This design was run with a modified .lib file in place of the original IHP SG13G2 PDK's. Gate delays, capacitances and power were changed (see the excerpt below), so these are not the results of the original IHP SG13G2. The PDK's .lef, .gds and wire RC files are unchanged.

## config.mk

```make
export PLATFORM = ihp-sg13g2
export DESIGN_NAME = ffq_host_ctrl
export DESIGN_NICKNAME = d
export VERILOG_FILES = /design/src/rtl/ffq_pkg.sv /design/src/rtl/ffq_seg7_dec.sv /design/src/rtl/ffq_host_ctrl.sv
export SDC_FILE = /design/constraint.sdc
export NUM_CORES = 1
export LEC_CHECK = 0
export ABC_AREA = 1
export BUFFER_PORTS_ARGS = -buffer_cell sg13g2_buf_1
export CORE_UTILIZATION = 30
export DETAILED_ROUTE_END_ITERATION = 8
export HOLD_SLACK_MARGIN = 0.03
export LIB_FILES = /design/modified/sg13g2_stdcell_typ_1p20V_25C.lib
export PLACE_DENSITY = 0.52
export SYNTH_ARGS = -nofsm -noshare
export SYNTH_HDL_FRONTEND = slang
export SYNTH_SLANG_ARGS = --single-unit
```

## constraint.sdc

```tcl
create_clock -name clk -period 4.7 [get_ports clk]
set_input_delay 0.94 -clock clk [delete_from_list [all_inputs] [get_ports clk]]
set_output_delay 0.94 -clock clk [all_outputs]
set_load 0.005 [all_outputs]
```

## src/rtl/ffq_pkg.sv

```systemverilog
// rtl/ffq_pkg.sv - shared state encoding, 7-segment codes and winner-code check for the buzzer quiz
package ffq_pkg;

  typedef enum logic [1:0] {
    ST_IDLE   = 2'd0,
    ST_ARMED  = 2'd1,
    ST_ANSWER = 2'd2,
    ST_CLEAR  = 2'd3
  } ffq_state_e;

  localparam int NPLAYERS_DEF = 4;

  // Segment order is {g,f,e,d,c,b,a}, active high.
  localparam logic [6:0] SEG_BLANK = 7'b0000000;
  localparam logic [6:0] SEG_1     = 7'b0000110;
  localparam logic [6:0] SEG_2     = 7'b1011011;
  localparam logic [6:0] SEG_3     = 7'b1001111;
  localparam logic [6:0] SEG_4     = 7'b1100110;
  localparam logic [6:0] SEG_5     = 7'b1101101;
  localparam logic [6:0] SEG_6     = 7'b1111101;
  localparam logic [6:0] SEG_7     = 7'b0000111;
  localparam logic [6:0] SEG_8     = 7'b1111111;
  localparam logic [6:0] SEG_9     = 7'b1101111;

  // A winner code is a player number 1..nplayers; 0 means nobody buzzed.
  function automatic logic winner_valid(input logic [3:0] code, input int nplayers);
    return (code != 4'd0) && (int'(code) <= nplayers);
  endfunction

endpackage

```

## src/rtl/ffq_seg7_dec.sv

```systemverilog
// rtl/ffq_seg7_dec.sv - combinational decimal digit to 7-segment decoder, blank outside 1..9
module ffq_seg7_dec
  import ffq_pkg::*;
(
  input  logic [3:0] digit_i,
  output logic [6:0] seg_o
);

  // Digits 1..9 light their glyph; 0 (no winner) and anything above 9 stay dark.
  always_comb begin
    seg_o = SEG_BLANK;
    case (digit_i)
      4'd1:    seg_o = SEG_1;
      4'd2:    seg_o = SEG_2;
      4'd3:    seg_o = SEG_3;
      4'd4:    seg_o = SEG_4;
      4'd5:    seg_o = SEG_5;
      4'd6:    seg_o = SEG_6;
      4'd7:    seg_o = SEG_7;
      4'd8:    seg_o = SEG_8;
      4'd9:    seg_o = SEG_9;
      default: seg_o = SEG_BLANK;
    endcase
  end

endmodule

```

## src/rtl/ffq_host_ctrl.sv

```systemverilog
// rtl/ffq_host_ctrl.sv - quiz round controller: arms buzzers, times answers, keeps scores (optional FFQ_PENALTY_EN)
module ffq_host_ctrl
  import ffq_pkg::*;
#(
  parameter int NPLAYERS   = NPLAYERS_DEF,
  parameter int ANS_CYCLES = 1000,
  parameter int SCORE_W    = 4,
  parameter int MAX_SCORE  = 9
) (
  input  logic                        clk,
  input  logic                        rst,
  input  logic                        start,
  input  logic                        abort,
  input  logic                        judge_ok,
  input  logic                        judge_bad,
  input  logic                        flag_in,
  input  logic [3:0]                  winner_in,
  output logic                        buzz_en,
  output logic                        buzz_clear,
  output logic [3:0]                  winner,
  output logic [6:0]                  seg,
  output logic                        timeout,
  output logic [1:0]                  state,
  output logic [NPLAYERS*SCORE_W-1:0] scores
);

  localparam int                 TW         = $clog2(ANS_CYCLES);
  localparam logic [TW-1:0]      TIMER_LOAD = TW'(ANS_CYCLES - 1);
  localparam logic [SCORE_W-1:0] MAX_S      = SCORE_W'(MAX_SCORE);

  ffq_state_e state_q, state_d;
  logic [TW-1:0] timer_q, timer_d;
  logic [3:0]    winner_q, winner_d;
  logic [6:0]    seg_q, seg_d;
  logic          timeout_q, timeout_d;
  logic          buzz_en_q, buzz_clear_q;
  logic          score_inc, score_dec;
  logic [NPLAYERS-1:0][SCORE_W-1:0] score_q, score_d;

  // Decode the next winner so the digit changes on the same edge as the winner register.
  ffq_seg7_dec u_seg_dec (
    .digit_i (winner_d),
    .seg_o   (seg_d)
  );

  // Round sequencing: abort outranks everything, a clean judgement outranks the timer expiring.
  always_comb begin
    state_d   = state_q;
    timer_d   = timer_q;
    winner_d  = winner_q;
    timeout_d = 1'b0;
    score_inc = 1'b0;
    score_dec = 1'b0;
    case (state_q)
      ST_IDLE: begin
        if (start) state_d = ST_ARMED;
      end
      ST_ARMED: begin
        if (abort) begin
          state_d = ST_CLEAR;
        end else if (flag_in && winner_valid(winner_in, NPLAYERS)) begin
          winner_d = winner_in;
          timer_d  = TIMER_LOAD;
          state_d  = ST_ANSWER;
        end
      end
      ST_ANSWER: begin
        if (timer_q != '0) timer_d = timer_q - TW'(1);
        if (abort) begin
          state_d = ST_CLEAR;
        end else if (judge_ok && !judge_bad) begin
          score_inc = 1'b1;
          state_d   = ST_CLEAR;
        end else if (judge_bad && !judge_ok) begin
`ifdef FFQ_PENALTY_EN
          score_dec = 1'b1;
`endif
          state_d   = ST_CLEAR;
        end else if (timer_q == '0) begin
          timeout_d = 1'b1;
`ifdef FFQ_PENALTY_EN
          score_dec = 1'b1;
`endif
          state_d   = ST_CLEAR;
        end
      end
      ST_CLEAR: begin
        winner_d = 4'd0;
        state_d  = ST_IDLE;
      end
      default: begin
        winner_d = 4'd0;
        state_d  = ST_IDLE;
      end
    endcase
  end

  // Only the current winner's score moves, saturating at both ends.
  always_comb begin
    score_d = score_q;
    for (int p = 0; p < NPLAYERS; p++) begin
      if (winner_q == 4'(p + 1)) begin
        if (score_inc && (score_q[p] < MAX_S)) begin
          score_d[p] = score_q[p] + SCORE_W'(1);
        end else if (score_dec && (score_q[p] != '0)) begin
          score_d[p] = score_q[p] - SCORE_W'(1);
        end
      end
    end
  end

  // All outputs are registered; buzzer strobes follow the state being entered.
  always_ff @(posedge clk or posedge rst) begin
    if (rst) begin
      state_q      <= ST_IDLE;
      timer_q      <= '0;
      winner_q     <= 4'd0;
      seg_q        <= SEG_BLANK;
      timeout_q    <= 1'b0;
      buzz_en_q    <= 1'b0;
      buzz_clear_q <= 1'b0;
      score_q      <= '0;
    end else begin
      state_q      <= state_d;
      timer_q      <= timer_d;
      winner_q     <= winner_d;
      seg_q        <= seg_d;
      timeout_q    <= timeout_d;
      buzz_en_q    <= (state_d == ST_ARMED);
      buzz_clear_q <= (state_d == ST_CLEAR);
      score_q      <= score_d;
    end
  end

  assign state      = state_q;
  assign winner     = winner_q;
  assign seg        = seg_q;
  assign timeout    = timeout_q;
  assign buzz_en    = buzz_en_q;
  assign buzz_clear = buzz_clear_q;
  assign scores     = score_q;

endmodule
```

## ihp-sg13g2_excerpts/config.mk

```make
# Some lines of ihp-sg13g2/config.mk
# The design's config.mk overrides what is set with ?=.
export DONT_USE_CELLS += \
sg13g2_lgcp_1 \
sg13g2_sighold \
sg13g2_slgcp_1 \
sg13g2_dfrbp_2
export IO_PLACER_V ?= Metal2
export IO_PLACER_H ?= Metal3
export CORE_MARGIN ?= 17.5
export PLACE_DENSITY ?= 0.65
export MIN_ROUTING_LAYER    ?= Metal2
export MAX_ROUTING_LAYER    ?= Metal5
```

## ihp-sg13g2_excerpts/tech.lef

```lef
# Some lines of ihp-sg13g2/lef/sg13g2_tech.lef
LAYER Metal2
  TYPE ROUTING ;
  DIRECTION VERTICAL ;
  PITCH 0.48 ;
  WIDTH 0.20 ;
END Metal2
LAYER Metal3
  TYPE ROUTING ;
  DIRECTION HORIZONTAL ;
  PITCH 0.42 ;
  WIDTH 0.20 ;
END Metal3
LAYER Metal4
  TYPE ROUTING ;
  DIRECTION VERTICAL ;
  PITCH 0.48 ;
  WIDTH 0.20 ;
END Metal4
LAYER Metal5
  TYPE ROUTING ;
  DIRECTION HORIZONTAL ;
  PITCH 0.42 ;
  WIDTH 0.20 ;
END Metal5
# Some lines of ihp-sg13g2/lef/sg13g2_stdcell.lef
SITE CoreSite
  CLASS CORE ;
  SIZE 0.48 BY 3.78 ;
END CoreSite
```

## ihp-sg13g2_excerpts/setRC.tcl

```tcl
# Some lines of ihp-sg13g2/setRC.tcl
# Resistance in kohm and capacitance in pF, per um of wire. Final timing uses extracted values instead.
set_layer_rc -layer Metal2 -resistance 2.53519E-03 -capacitance 1.69121E-04
set_layer_rc -layer Metal3 -resistance 1.54329E-03 -capacitance 1.82832E-04
set_layer_rc -layer Metal4 -resistance 6.31424E-04 -capacitance 1.66454E-04
set_layer_rc -layer Metal5 -resistance 6.84051E-04 -capacitance 8.57431E-05
set_wire_rc -signal -resistance 2.07259E-03 -capacitance 1.73072E-04
set_wire_rc -clock -resistance 2.48603E-03 -capacitance 1.44812E-04
```

## ihp-sg13g2_excerpts/modified/cells.lib

```liberty
/* modified .lib: these are not the original PDK's values */
/* Excerpt of the modified library that the flow read. It holds, for a selection of cell families,
   the type with the most total area after synthesis of run 1. Some cells of the worst setup path
   after layout of run 1 are included. Delay tables are given for some arcs of that path, cut to the
   rows and columns near its slews and loads. Of an arc's conditions, only those that set its delay
   on the path are kept. The other tables are samples, cut to their first index points. Everything
   else is left out. */
/* /design/modified/sg13g2_stdcell_typ_1p20V_25C.lib (modified) */
library (sg13g2_stdcell_typ_1p20V_25C) {
  delay_model : table_lookup;
  capacitive_load_unit (1,pf);
  leakage_power_unit : "1pW";
  time_unit : "1ns";
  voltage_unit : "1V";
  nom_voltage : 1.2;
  power_lut_template (POWER_7x7ds1) {
    variable_1 : input_transition_time;
    variable_2 : total_output_net_capacitance;
  }
  lu_table_template (TIMING_DELAY_7x7ds1) {
    variable_1 : input_net_transition;
    variable_2 : total_output_net_capacitance;
  }
  power_lut_template (passive_POWER_7x1ds1) {
    variable_1 : input_transition_time;
  }
  cell (sg13g2_a21o_1) {
    area : 12.7008;
    cell_leakage_power : 201.036;
    pin (X) {
      direction : "output";
      function : "((A1*A2)+B1)";
      timing () {
        related_pin : "A1";
        timing_sense : positive_unate;
        timing_type : combinational;
        cell_rise (TIMING_DELAY_7x7ds1) {
          index_1 ("0.0186, 0.0966, 0.174");
          index_2 ("0.001, 0.0234, 0.039");
          values ( \
            "0.126807, 0.237792, 0.306893", \
            "0.18313, 0.294311, 0.363378", \
            "0.223045, 0.335989, 0.40511" \
          );
        }
      }
    }
    pin (A1) {
      direction : "input";
      capacitance : 0.00304369;
      rise_capacitance : 0.00303518;
      fall_capacitance : 0.00305221;
    }
    pin (A2) {
      direction : "input";
      capacitance : 0.00314422;
      rise_capacitance : 0.00319356;
      fall_capacitance : 0.00309487;
    }
    pin (B1) {
      direction : "input";
      capacitance : 0.00294743;
      rise_capacitance : 0.00301948;
      fall_capacitance : 0.00287539;
    }
  }
  cell (sg13g2_and2_1) {
    area : 9.072;
    cell_leakage_power : 211.919;
    pin (X) {
      direction : "output";
      function : "(A*B)";
      timing () {
        related_pin : "A";
        timing_sense : positive_unate;
        timing_type : combinational;
        cell_rise (TIMING_DELAY_7x7ds1) {
          index_1 ("0.0186, 0.0966");
          index_2 ("0.001, 0.0234");
          values ( \
            "0.0735902, 0.149941", \
            "0.109321, 0.186752" \
          );
        }
      }
    }
    pin (A) {
      direction : "input";
      capacitance : 0.00264426;
      rise_capacitance : 0.00264614;
      fall_capacitance : 0.00264237;
    }
    pin (B) {
      direction : "input";
      capacitance : 0.00263756;
      rise_capacitance : 0.00269308;
      fall_capacitance : 0.00258205;
    }
  }
  cell (sg13g2_buf_1) {
    area : 7.2576;
    pin (X) {
      direction : "output";
      function : "A";
      timing () {
        related_pin : "A";
        timing_sense : positive_unate;
        timing_type : combinational;
        cell_fall (TIMING_DELAY_7x7ds1) {
          index_1 ("0.0186, 0.0966");
          index_2 ("0.001, 0.0234");
          values ( \
            "0.0642919, 0.131627", \
            "0.104287, 0.173406" \
          );
        }
      }
    }
    pin (A) {
      direction : "input";
      capacitance : 0.00217285;
      rise_capacitance : 0.00220102;
      fall_capacitance : 0.00214469;
    }
  }
  cell (sg13g2_dfrbpq_1) {
    area : 48.9888;
    cell_leakage_power : 658.566;
    pin (Q) {
      direction : "output";
      function : "IQ";
      timing () {
        related_pin : "CLK";
        timing_sense : non_unate;
        timing_type : rising_edge;
        cell_rise (TIMING_DELAY_7x7ds1) {
          index_1 ("0.0186, 0.0966");
          index_2 ("0.001, 0.0234");
          values ( \
            "0.303245, 0.429819", \
            "0.376133, 0.503822" \
          );
        }
      }
    }
    pin (CLK) {
      direction : "input";
      capacitance : 0.00232653;
      rise_capacitance : 0.00249425;
      fall_capacitance : 0.00213085;
      internal_power () {
        rise_power (passive_POWER_7x1ds1) {
          index_1 ("0.0186, 0.0966");
          values ( \
            "0.0132562, 0.0127926" \
          );
        }
      }
    }
    pin (D) {
      direction : "input";
      capacitance : 0.00119248;
      rise_capacitance : 0.00118401;
      fall_capacitance : 0.00120096;
    }
    pin (RESET_B) {
      direction : "input";
      capacitance : 0.00427279;
      rise_capacitance : 0.00428114;
      fall_capacitance : 0.00426584;
    }
    ff (IQ,IQN) {
      clear : "RESET_B'";
      clocked_on : "CLK";
      next_state : "D";
    }
  }
  cell (sg13g2_inv_1) {
    area : 5.4432;
    cell_leakage_power : 59.853;
    pin (Y) {
      direction : "output";
      function : "!(A)";
      timing () {
        related_pin : "A";
        timing_sense : negative_unate;
        timing_type : combinational;
        cell_rise (TIMING_DELAY_7x7ds1) {
          index_1 ("0.0186, 0.0966, 0.174");
          index_2 ("0.001, 0.0234");
          values ( \
            "0.0226212, 0.0933866", \
            "0.0438167, 0.140117", \
            "0.0544052, 0.177133" \
          );
        }
      }
    }
    pin (A) {
      direction : "input";
      capacitance : 0.00266673;
      rise_capacitance : 0.00271486;
      fall_capacitance : 0.00261861;
    }
  }
  cell (sg13g2_nand2_1) {
    area : 7.2576;
    cell_leakage_power : 81.2456;
    pin (Y) {
      direction : "output";
      function : "!(A*B)";
      timing () {
        related_pin : "A";
        timing_sense : negative_unate;
        timing_type : combinational;
        cell_rise (TIMING_DELAY_7x7ds1) {
          index_1 ("0.0186, 0.0966, 0.174");
          index_2 ("0.001, 0.0234");
          values ( \
            "0.025217, 0.0964149", \
            "0.0485132, 0.143759", \
            "0.060139, 0.181272" \
          );
        }
      }
      internal_power () {
        related_pin : "B";
        rise_power (POWER_7x7ds1) {
          index_1 ("0.0186, 0.0966, 0.174");
          index_2 ("0.001, 0.0234, 0.039");
          values ( \
            "0.00197569, 0.00212513, 0.00210013", \
            "0.00182118, 0.00198725, 0.00199251", \
            "0.00193902, 0.00192479, 0.00196238" \
          );
        }
      }
    }
    pin (A) {
      direction : "input";
      capacitance : 0.00285707;
      rise_capacitance : 0.00289836;
      fall_capacitance : 0.00281578;
    }
    pin (B) {
      direction : "input";
      capacitance : 0.00294834;
      rise_capacitance : 0.00306507;
      fall_capacitance : 0.0028316;
    }
  }
  cell (sg13g2_nor2_1) {
    area : 7.2576;
    cell_leakage_power : 145.945;
    pin (Y) {
      direction : "output";
      function : "!(A+B)";
      timing () {
        related_pin : "A";
        timing_sense : negative_unate;
        timing_type : combinational;
        cell_rise (TIMING_DELAY_7x7ds1) {
          index_1 ("0.0186, 0.0966, 0.174");
          index_2 ("0.001, 0.0234");
          values ( \
            "0.0545323, 0.224792", \
            "0.0852938, 0.265252", \
            "0.102008, 0.300555" \
          );
        }
      }
    }
    pin (A) {
      direction : "input";
      capacitance : 0.00294946;
      rise_capacitance : 0.00292181;
      fall_capacitance : 0.0029771;
    }
    pin (B) {
      direction : "input";
      capacitance : 0.00283149;
      rise_capacitance : 0.00290299;
      fall_capacitance : 0.00275998;
    }
  }
  cell (sg13g2_o21ai_1) {
    area : 9.072;
    cell_leakage_power : 217.821;
    pin (Y) {
      direction : "output";
      function : "!((A1+A2)*B1)";
      timing () {
        related_pin : "B1";
        timing_sense : negative_unate;
        timing_type : combinational;
        when : "(!A1 * A2)";
        cell_rise (TIMING_DELAY_7x7ds1) {
          index_1 ("0.0966, 0.174, 0.3294");
          index_2 ("0.001, 0.0234");
          values ( \
            "0.049992, 0.147256", \
            "0.0625123, 0.18345", \
            "0.0802571, 0.241576" \
          );
        }
      }
      internal_power () {
        related_pin : "B1";
        rise_power (POWER_7x7ds1) {
          index_1 ("0.0186, 0.0966, 0.174");
          index_2 ("0.001, 0.0234, 0.039");
          values ( \
            "0.00298622, 0.00389179, 0.00387835", \
            "0.00271579, 0.0034756, 0.00354432", \
            "0.00297724, 0.00322053, 0.00346097" \
          );
        }
      }
    }
    pin (A1) {
      direction : "input";
      capacitance : 0.00377614;
      rise_capacitance : 0.00387988;
      fall_capacitance : 0.00367239;
    }
    pin (A2) {
      direction : "input";
      capacitance : 0.00374147;
      rise_capacitance : 0.00395084;
      fall_capacitance : 0.0035321;
    }
    pin (B1) {
      direction : "input";
      capacitance : 0.00359479;
      rise_capacitance : 0.00369557;
      fall_capacitance : 0.003494;
    }
  }
  cell (sg13g2_xnor2_1) {
    area : 14.5152;
    cell_leakage_power : 223.982;
    pin (Y) {
      direction : "output";
      function : "!(A^B)";
      timing () {
        related_pin : "A";
        timing_sense : non_unate;
        timing_type : combinational;
        cell_rise (TIMING_DELAY_7x7ds1) {
          index_1 ("0.0186, 0.0966");
          index_2 ("0.001, 0.0234");
          values ( \
            "0.0641874, 0.21997", \
            "0.0966866, 0.257928" \
          );
        }
      }
    }
    pin (A) {
      direction : "input";
      capacitance : 0.00483474;
      rise_capacitance : 0.00486328;
      fall_capacitance : 0.0048062;
    }
    pin (B) {
      direction : "input";
      capacitance : 0.00437595;
      rise_capacitance : 0.00439426;
      fall_capacitance : 0.00435763;
    }
  }
}
```

# results with the modified .lib
Yosys cells after proc, flatten, opt, wreduce, memory -nomap -nowiden

Memory sizes are Yosys's and may differ from the RTL's. A register that Yosys moved wholly into a read port is not among the register bits.
Index checks and enable logic that the tools add are counted.

$add $sub $neg: 5
Multipliers: 0
Divide/modulo/power cells: 0
Magnitude comparators: 5
Equal/unequal tests: 12
Shift operators: 0
Mux-type cells: 27
Bitwise logic cells: 0
Reductions and logical operators: 20

Operators with widths:

| kind                    | count |
|---|---|
| $mux W10                | 3 |
| $mux W4                 | 6 |
| $pmux W10 S2            | 1 |
| $add A4 B1 Y4 const B   | 4 |
| $lt A4 B4 Y1 const B    | 4 |
| $mux W2                 | 7 |
| $logic_not A10 Y1       | 1 |
| $reduce_bool A10 Y1     | 1 |
| $sub A10 B1 Y10 const B | 1 |
| $eq A4 B2 Y1 const B    | 2 |
| $logic_and A1 B1 Y1     | 8 |
| $mux W1                 | 8 |
| $pmux W2 S4             | 1 |
| $pmux W4 S2             | 1 |
| $reduce_and A2 Y1       | 4 |
| $eq A2 B2 Y1 const B    | 3 |
| $ne A2 B2 Y1 const B    | 3 |
| $eq A2 B1 Y1 const B    | 2 |
| $eq A4 B1 Y1 const B    | 1 |
| $eq A4 B3 Y1 const B    | 1 |
| $le A4 B3 Y1 const B    | 1 |
| $reduce_and A4 Y1       | 1 |
| $reduce_bool A4 Y1      | 1 |
| $logic_not A1 Y1        | 2 |
| other kinds (2)         | 2 |

Register bits: 35
Latch bits: 0
Bits in writable memories: 0
ROM bits: 112
Output and inout port bits: 32
Memories kept: 1

Memory list:

| memory          | words | bits a word | rd ports | clocked after Yosys merged registers in | wr ports | line               | text |
|---|---|---|---|---|---|---|---|
| (no name shown) | 16    | 7           | 1        | 1                                       | 0        | ffq_seg7_dec.sv:12 | `case (digit_i)` |

Longest topological paths before layout

Gate-level depths: netlist of run 1.

Depth in word-level cells: 7
Gate-level depth with buffers: 14
Depth with buffers taken out: 14

Hierarchy

Synthesis of run 1 repeated with hierarchy kept, for this count alone.

Cells, all modules: 241
Area, all modules: 3679.6 µm²

Modules (own cells, without submodules):

| module        | instances | cells each | area each (µm²) |
|---|---|---|---|
| ffq_host_ctrl | 1         | 213        | 3452.8 |
| ffq_seg7_dec  | 1         | 28         | 226.8 |

Worst setup path after synthesis of run 1

OpenSTA, ideal clock, no wires.

Kind: input-to-reg
Start: input winner_in[1]
End: register seg_q[3] (netlist: seg[3])
Library setup time: 0.224 ns
Arrival time: 1.972 ns
Required time: 4.476 ns
Path slack: 2.504 ns
Stages: 13
Path through: nor2_1 > nand2_1 > nand2_1 > nand3_1 > nand2_1 > nand2_1 > nand2_1 > nand2_1 > nor2_1 > nand2_1 > nand2_1 > nand2_1 > inv_1

Word-level cells in the longest chain between the ends: 6
Elaborated cells between the ends (all ways): 7

RTL lines:

| item                                                      | line                | text |
|---|---|---|
| from (decl)                                               | ffq_host_ctrl.sv:17 | `input logic [3:0] winner_in,` |
| $le A4 B3 Y1 / $reduce_bool A4 Y1 (equally long branches) | ffq_pkg.sv:27       | `return (code != 4'd0) && (int'(code) <= nplayers);` |
| $logic_and A1 B1 Y1                                       | ffq_pkg.sv:27       |  |
| $logic_and A1 B1 Y1                                       | ffq_host_ctrl.sv:61 | `end else if (flag_in && winner_valid(winner_in, NPLAYERS)) begin` |
| $mux W4 *                                                 | ffq_host_ctrl.sv:61 |  |
| $mux W4 *                                                 | ffq_host_ctrl.sv:59 | `if (abort) begin` |
| $pmux W4 S2 *                                             | ffq_host_ctrl.sv:54 | `case (state_q)` |
| via u_seg_dec.digit_i[1]                                  | ffq_seg7_dec.sv:5   | `input logic [3:0] digit_i,` |
| to (decl)                                                 | ffq_host_ctrl.sv:34 | `logic [6:0] seg_q, seg_d;` |

The timed path passes the listed nets; every way through them passes the cells marked *.
A chain may end at the register's enable or synchronous reset.

Worst setup path after layout of run 1

Start: input winner_in[1]
End: register seg_q[4] (netlist: seg[4])

Same word-level chain as after synthesis.

Use of the excerpt's cells after synthesis of run 1

Cells by type:

| cell             | count | area of all instances (µm²) |
|---|---|---|
| dfrbpq_1         | 42    | 2057.5 |
| nand2_1          | 53    | 384.7 |
| o21ai_1          | 25    | 226.8 |
| inv_1            | 35    | 190.5 |
| xnor2_1          | 7     | 101.6 |
| nor2_1           | 12    | 87.1 |
| a21o_1           | 4     | 50.8 |
| and2_1           | 1     | 9.1 |
| other types (14) | 50    | 529.8 |
| total            | 229   | 3637.9 |

Worst setup path after layout of run 1, arc by arc

Loads are pin plus wire capacitance. Wire resistance can move a delay away from a plain table lookup.

Kind: input-to-reg
Input arrival: 0.9400 ns

Arcs:

| cell    | timing arc | edges      | wire delay to the input (ns) | input slew (ns) | fanout | output load (pF) | arc delay (ns) |
|---|---|---|---|---|---|---|---|
| buf_1   | A->X       | fall->fall | 0.0000                       | 0.0001          | 3      | 0.0127           | 0.0897 |
| nor2_1  | A->Y       | fall->rise | 0.0001                       | 0.0577          | 1      | 0.0034           | 0.0888 |
| nand2_1 | A->Y       | rise->fall | 0.0000                       | 0.0713          | 1      | 0.0032           | 0.0620 |
| nand2_1 | A->Y       | fall->rise | 0.0000                       | 0.0439          | 2      | 0.0079           | 0.0570 |
| nand3_1 | A->Y       | rise->fall | 0.0001                       | 0.0536          | 2      | 0.0074           | 0.1063 |
| nand2_1 | A->Y       | fall->rise | 0.0001                       | 0.0973          | 2      | 0.0080           | 0.0786 |
| nand2_1 | A->Y       | rise->fall | 0.0000                       | 0.0701          | 4      | 0.0152           | 0.1248 |
| nand2_1 | A->Y       | fall->rise | 0.0002                       | 0.1318          | 1      | 0.0035           | 0.0658 |
| nand2_1 | A->Y       | rise->fall | 0.0000                       | 0.0571          | 6      | 0.0234           | 0.1604 |
| nor2_1  | A->Y       | fall->rise | 0.0004                       | 0.1573          | 2      | 0.0073           | 0.1530 |
| nand2_1 | A->Y       | rise->fall | 0.0001                       | 0.1242          | 6      | 0.0258           | 0.2088 |
| o21ai_1 | B1->Y      | fall->rise | 0.0005                       | 0.1803          | 1      | 0.0041           | 0.0803 |
| nand2_1 | A->Y       | rise->fall | 0.0000                       | 0.0856          | 1      | 0.0035           | 0.0686 |
| inv_1   | A->Y       | fall->rise | 0.0000                       | 0.0484          | 1      | 0.0026           | 0.0366 |

Arrival time: 2.3224 ns
Required time: 4.7672 ns
Path slack: 2.4448 ns

# results with the modified .lib
==> summary.txt, run 1 <==
Status
  – Status: finished clean

Clock network
  – H-tree levels: 3
  – CTS tree: done
  – Clk sinks: 42
  – # Post-CTS Setup Buffers: 0
  – Maximum buffer depth of the clock tree: 2
  – Root Buffer Master: buf_4
  – Hold buffers post-CTS: 0
  – Number of gates resized after CTS: 0
  – Clk slew on worst S/H paths: 50 ps
  – Clock Latency Late Sink: 290 ps
  – Total CTS buffers: 9

Worst setup path
  – Cell mode on critical path: nand2_1
  – WP data arrival: 2320 ps
  – CP Max Fanout: 6
  – Critical path's largest stage delay: 210 ps
  – R2R Setup Slk: 2470 ps
  – Critical Path RT: 4770 ps
  – CP Launch Type: primary input
  – Crit-path cells: buf_1 -> nor2_1 -> nand2_1 -> nand2_1 -> nand3_1 -> nand2_1 -> nand2_1 -> nand2_1 -> nand2_1 -> nor2_1 -> nand2_1 -> o21ai_1 -> nand2_1 -> inv_1
  – Slowest CP cell: nand2_1
  – FF-to-FF End: timer_q[2]
  – CP Capture Type: flip-flop
  – Crit path to: seg[4]
  – R2R cell count: 14
  – Worst r2r src: timer_q[0]
  – Critical path launch point: winner_in[1]
  – Type of the worst setup path: in -> reg

Finish
  – Final non-filler cell total: 293
  – Nets: 300
  – Layout area overhead: 14.9%
  – # diodes: 0
  – Post-route cell area: 4180 um^2
  – Fraction of layout cells with a size suffix above 1: 9.90%

Timing
  – Endpoints failing setup: 0
  – Fmax: 443 MHz
  – Final TNS setup: 0 ps
  – PnR worst setup slack: 2440 ps
  – Max-fanout violation count: 0
  – Clk_skew: 7.43 ps
  – Slew HR: 87.0%
  – Final Hold Fails: 0
  – Period utilization: 48.0%
  – Unrepaired setup endpoints after global routing: no
  – Max Slew Vio Count: 0
  – Slew @ Worst Pin: 325 ps
  – Post-layout minimum cycle time: 2260 ps

Yosys
  – Synth unique cells: 22
  – Post-synth top cells: nand2_1, dfrbpq_1, inv_1
  – Post-synthesis cell area: 3640 um^2
  – Primary FF master, synth: dfrbpq_1
  – Seq/Total Area, Yosys: 56.6%
  – Cell with the most instances after synthesis: nand2_1
  – Post-synth top area cell: dfrbpq_1
  – Syn. warnings: 1
  – Post-synth net total: 240
  – Yosys reg bits: 42
  – Syn Inst Count: 229
  – Synth top area cells: dfrbpq_1, nand2_1, o21ai_1
  – Synth top area share: 56.6%
  – Syn Area/Cell: 15.9 um^2

Place
  – Placed Cells: 278
  – GPL Wtd Cong: 0.510
  – Placed cell areas: 3990 um^2
  – DPL Wire Length: 5080 um
  – Port Buf Inserts: 42
  – Pre-CTS WS: 2140 ps

Floorplan
  – # Taps: 0
  – Die H: 145 um
  – # IOs: 43
  – CORE AREA: 11600 um^2
  – FP Rows: 28
  – Width of the die: 145 um
  – Die area: 21100 um^2
  – Starting Density: 31.4%

Drt
  – Vias: 1533
  – Initial DRT Pass Iterations: 4
  – Vias per cell: 5.23
  – DR top layer: Metal4
  – Metal4 Routed Length: 6 um
  – Initial drt markers: 94
  – Remaining antenna violation count: 0
  – Post-route DRC: 0
  – Metal2 wire length: 3280 um
  – WL per Instance: 21.9 um
  – Wire length on Metal3: 3120 um
  – Routed WL: 6410 um

Min path
  – Worst hold path type: reg -> reg

Global routing
  – Initial antenna violation count: 0
  – Tot GR Track Use: 4.52%
  – First-pass GRT wire length: 10500 um
  – Largest net degree at the start of global routing: 9
  – Vias in the first global route: 1671
  – Remaining Overflow, GRT: 0

Pwr
  – Power per cell area: 280 nW/um^2
  – Leakage: 755 nW
  – Worst vdd ir: 2.43 mV

Run
  – MaxCap Viol Count: 0
-- cell usage in the layout (no fill, tap or decap) --
| master | count |
|---|---|
| a21o_1 | 4 |
| buf_2 | 6 |
| nand4_1 | 3 |
| buf_4 | 9 |
| nand3_1 | 9 |
| inv_1 | 35 |
| nor2_1 | 12 |
| nor3_1 | 3 |
| nor3_2 | 1 |
| a21oi_1 | 2 |
| nand2b_1 | 10 |
| nor2b_1 | 3 |
| and2_1 | 1 |
| nand2_2 | 6 |
| o21ai_1 | 25 |
| inv_8 | 1 |
| nor4_2 | 1 |
| xor2_1 | 4 |
| nor4_1 | 2 |
| xnor2_1 | 7 |
| inv_2 | 1 |
| buf_1 | 49 |
| nor2_2 | 4 |
| dfrbpq_1 | 42 |
| nand2_1 | 53 |
-- logic make-up (layout without fill, tap and decap cells) --
logic type      count (synthesis)  count (layout)  share of synthesized area, %
simple gates                  108             108                          25.0
compound gates                 31              31                          8.13
buf+inv                        37             101                          5.94
xor+xnor                       11              11                          4.39
flops                          42              42                          56.6
-- power by group --
part	internal, mW	switching [mW]	total, mW
clock	0.167	0.0773	0.245
sequential	0.696	0.0324	0.728
combinational	0.0890	0.108	0.197
-- worst max-delay path, delay by kind of cell --
family          cells  cell delay [ps]
simple gates       11             1180
buf+inv             2              130
compound gates      1               80
-- cell type report --
| cell class | instances | area (um^2) |
|---|---|---|
| inverters | 37 | 216 |
| clock buffers | 15 | 185 |
| flip-flops and latches | 42 | 2060 |
| multi-input cells | 150 | 1360 |
| repair buffers | 49 | 356 |
| fillers | 775 | 7400 |
-- registers in the layout, summed over array words and instances (netlist names) --
name	cells
winner	4
state	2
timer_q	10
timeout	1
buzz_en	1
scores	16
seg	7
buzz_clear	1
-- worst min path at each step --
stage                from          to  slack (ps)  depth (start not counted)
2_1_floorplan  timer_q[5]  timer_q[5]         470                          2
4_1_cts         scores[3]   scores[3]         520                          2
6_report        scores[3]   scores[3]         520                          2
5_1_grt        timer_q[7]  timer_q[7]         570                          2
3_3_place_gp   timer_q[5]  timer_q[5]         490                          2
3_5_place_dp    scores[3]   scores[3]         490                          2
-- routing by layer --
layer   up-vias  global-route usage [%]
Metal5        -                       0
Metal4        0                       0
Metal3        2                    7.59
Metal2      649                    10.9
Metal1      882                       -
-- through the flow --
step                hold slack [ps]  power [mW]  utilization [%]
floorplan                       472       0.869                -
global placement                495       0.936             34.5
detailed placement              493       0.939             34.5
CTS                             521        1.18             36.1
global route                    566        1.23             36.1
finish                          516        1.17             36.1
Note: power is estimated with default switching activity, not from simulation.
==> run 2, diff against run 1 <==
--- a/config.mk
+++ b/config.mk
@@ -11,7 +11,7 @@
 export DETAILED_ROUTE_END_ITERATION = 8
 export HOLD_SLACK_MARGIN = 0.03
 export LIB_FILES = /design/modified/sg13g2_stdcell_typ_1p20V_25C.lib
-export PLACE_DENSITY = 0.52
+export PLACE_DENSITY = 0.54
 export SYNTH_ARGS = -nofsm -noshare
 export SYNTH_HDL_FRONTEND = slang
 export SYNTH_SLANG_ARGS = --single-unit
==> constraint.sdc (replaced) <==
create_clock -name clk -period 2.04 [get_ports clk]
set_input_delay 0.408 -clock clk [delete_from_list [all_inputs] [get_ports clk]]
set_output_delay 0.408 -clock clk [all_outputs]
set_load 0.005 [all_outputs]
# results with the modified .lib
==> summary.txt, run 2 (synthesis gave the netlist of run 1 again) <==
Timing
  – Slew @ Worst Pin: 290 ps (-34.9 ps)
  – Max-fanout violation count: 0 (unchanged)
  – Clk_skew: 10.5 ps (+3.07 ps)
  – Period utilization: 91.1%
  – Final TNS setup: 0 ps (unchanged)
  – Final Hold Fails: 0 (unchanged)
  – Fmax: 538 MHz
  – Max Slew Vio Count: 0 (unchanged)
  – Slew HR: 88.4% (+1.4 points)
  – PnR worst setup slack: 181 ps (-2260 ps)
  – Unrepaired setup endpoints after global routing: no
  – Endpoints failing setup: 0 (unchanged)
  – Post-layout minimum cycle time: 1860 ps

Floorplan
  – # Taps: 0 (unchanged)
  – Width of the die: 145 um (unchanged)
  – FP Rows: 28 (unchanged)
  – Die area: 21100 um^2 (unchanged)
  – Die H: 145 um (unchanged)
  – CORE AREA: 11600 um^2 (unchanged)
  – # IOs: 43 (unchanged)
  – Starting Density: 31.4% (unchanged)

Pwr
  – Power per cell area: 643 nW/um^2 (+130%)
  – Tot Pwr: 2.78 mW (+140%)
  – P_sw: 0.514 mW (+140%)
  – Sw frac: 18.5% (-0.095 points)
  – Leakage: 742 nW (-1.7%)
  – Internal power: 2.26 mW (+140%)
  – Clock power share: 20.2% (-0.7 points)
  – Worst vdd ir: 3.91 mV (+61%)
  – Reg power frac: 60.4% (-1.8 points)
  – Gate power share: 19.4% (+2.5 points)

Finish
  – Commonest non-fill, non-tap cells in the layout: buf_1, nand2_1, dfrbpq_1, inv_1, o21ai_1
  – Area occupied by multi-input gates: 1370 um^2 (+0.27%)
  – Layout area overhead: 18.6%
  – Commonest non-fill, non-tap cell in the layout: buf_1
  – Nets: 315 (+5.0%)
  – Number of flip-flops under the largest register name: 16 (unchanged)
  – Final core utilization: 37.2% (+1.2 points)
  – Register area: 2060 um^2 (+0.35%)
  – Fraction of layout cells with a size suffix above 1: 11.4% (+1.5 points)
  – Fillers: 779 (+0.52%)
  – Post-route cell area: 4310 um^2 (+3.3%)
  – # diodes: 0 (unchanged)

Place
  – DPL Wire Length: 5090 um (+0.23%)
  – Port Buf Inserts: 42 (unchanged)
  – GPL Wtd Cong: 0.513 (+0.63%)
  – Pre-CTS WS: 126 ps (-2020 ps)
  – Placed cell areas: 4100 um^2 (+2.6%)

Global routing
  – Vias in the first global route: 1747 (+4.5%)
  – Remaining Overflow, GRT: 0 (unchanged)
  – Initial antenna violation count: 0 (unchanged)
  – Largest net degree at the start of global routing: 9 (unchanged)
  – Tot GR Track Use: 4.41% (-0.11 points)
  – First-pass GRT wire length: 10400 um (-1.6%)

Worst setup path
  – CP delay by family, top: simple AND/OR/NAND/NOR gates
  – Worst Path Buf+Inv: 4 (+2)
  – CP Max Fanout: 7 (+1)
  – CP Launch Type: flip-flop
  – WP data arrival: 1910 ps (-410 ps)
  – Type of the worst setup path: reg -> reg
  – Critical path's largest stage delay: 390 ps (+180 ps)
  – Critical Path RT: 2090 ps (-2680 ps)
  – Slowest CP cell: dfrbpq_2
  – Crit-path cells: inv_1 -> nor2_2 -> inv_2 -> nor4_1 -> buf_1 -> nand2_2 -> nor4_2 -> buf_1 -> nand2_1 -> xnor2_1
  – Cell mode on critical path: buf_1
  – CP Capture Type: flip-flop

Min path
  – Worst hold path type: in -> reg

Clock network
  – Root Buffer Master: buf_4
  – Clk slew on worst S/H paths: 50 ps (about the same)
  – H-tree levels: 3 (unchanged)
  – Total CTS buffers: 9 (unchanged)
  – Clk sinks: 42 (unchanged)
  – CTS tree: done
  – Maximum buffer depth of the clock tree: 2 (unchanged)
  – Clock Latency Late Sink: 290 ps (about the same)
  – Hold buffers post-CTS: 0 (unchanged)

Drt
  – Remaining antenna violation count: 0 (unchanged)
  – Post-route DRC: 0 (unchanged)
  – Vias: 1588 (+3.6%)
  – Vias per cell: 5.16 (-1.5%)
  – Routed WL: 6340 um (-1.1%)
  – Initial drt markers: 50 (-47%)
  – WL per Instance: 20.6 um (-5.9%)
  – Initial DRT Pass Iterations: 4 (unchanged)

Run
  – MaxCap Viol Count: 0 (unchanged)

Status
  – Status: finished clean
==> run 2: changes by cell type in the layout (fill, tap and decap cells not counted), sizes merged <==
cell	before	now
buf	64	79
==> run 2: final timing paths <==
path	startpoint	end	slack, ps	cells past startpoint
worst max-delay path	state[1]	scores[5]	180	10
worst min-delay path	abort	timeout	430	2
worst max register to register	state[1]	scores[5]	180	10
worst min register to register	scores[3]	scores[3]	520	2
max in group asynchronous	rst	scores[10]	910	4
min in group asynchronous	rst	winner[3]	640	2
==> run 2: metrics by stage <==
step	hold slack (ps)	cells
final	427	308
after CTS	415	305
after detailed placement	496	290
after global routing	413	308
after floorplan	472	229
after global placement	494	290
==> run 2: repair_timing <==
action / CTS / global route
setup buffers: 0 / 3
setup endpoints to repair: 0 / 13
resized for setup: 0 / 5
==> run 2: worst reg2reg max path, stage delays in order, from the launching register on <==
cell and delay [ps]:
dfrbpq_2 390, inv_1 70, nor2_2 80, inv_2 90, nor4_1 150, buf_1 170
nand2_2 90, nor4_2 240, buf_1 160, nand2_1 70, xnor2_1 110
==> run 2: layer usage <==
metal	vias to the layer above	track usage (%)	wire length (um)
Metal1	905	-	-
Metal3	6	7.51	3080
Metal2	677	10.5	3240
Metal4	0	0	16
Metal5	-	0	0
==> run 2: cell type report <==
class,count,area share [%]
repair buffers,64,11.1
multi-input cells,150,31.7
inverters,37,5.00
flip-flops and latches,42,47.9
clock buffers,15,4.29
==> run 2: power by group through the flow <==
stage,clock [mW],sequential (mW),combinational [mW]
CTS,0.572,1.68,0.524
floorplan,0,1.68,0.318
global route,0.609,1.69,0.615
finish,0.560,1.68,0.537
global placement,0,1.70,0.521
detailed placement,0,1.70,0.518
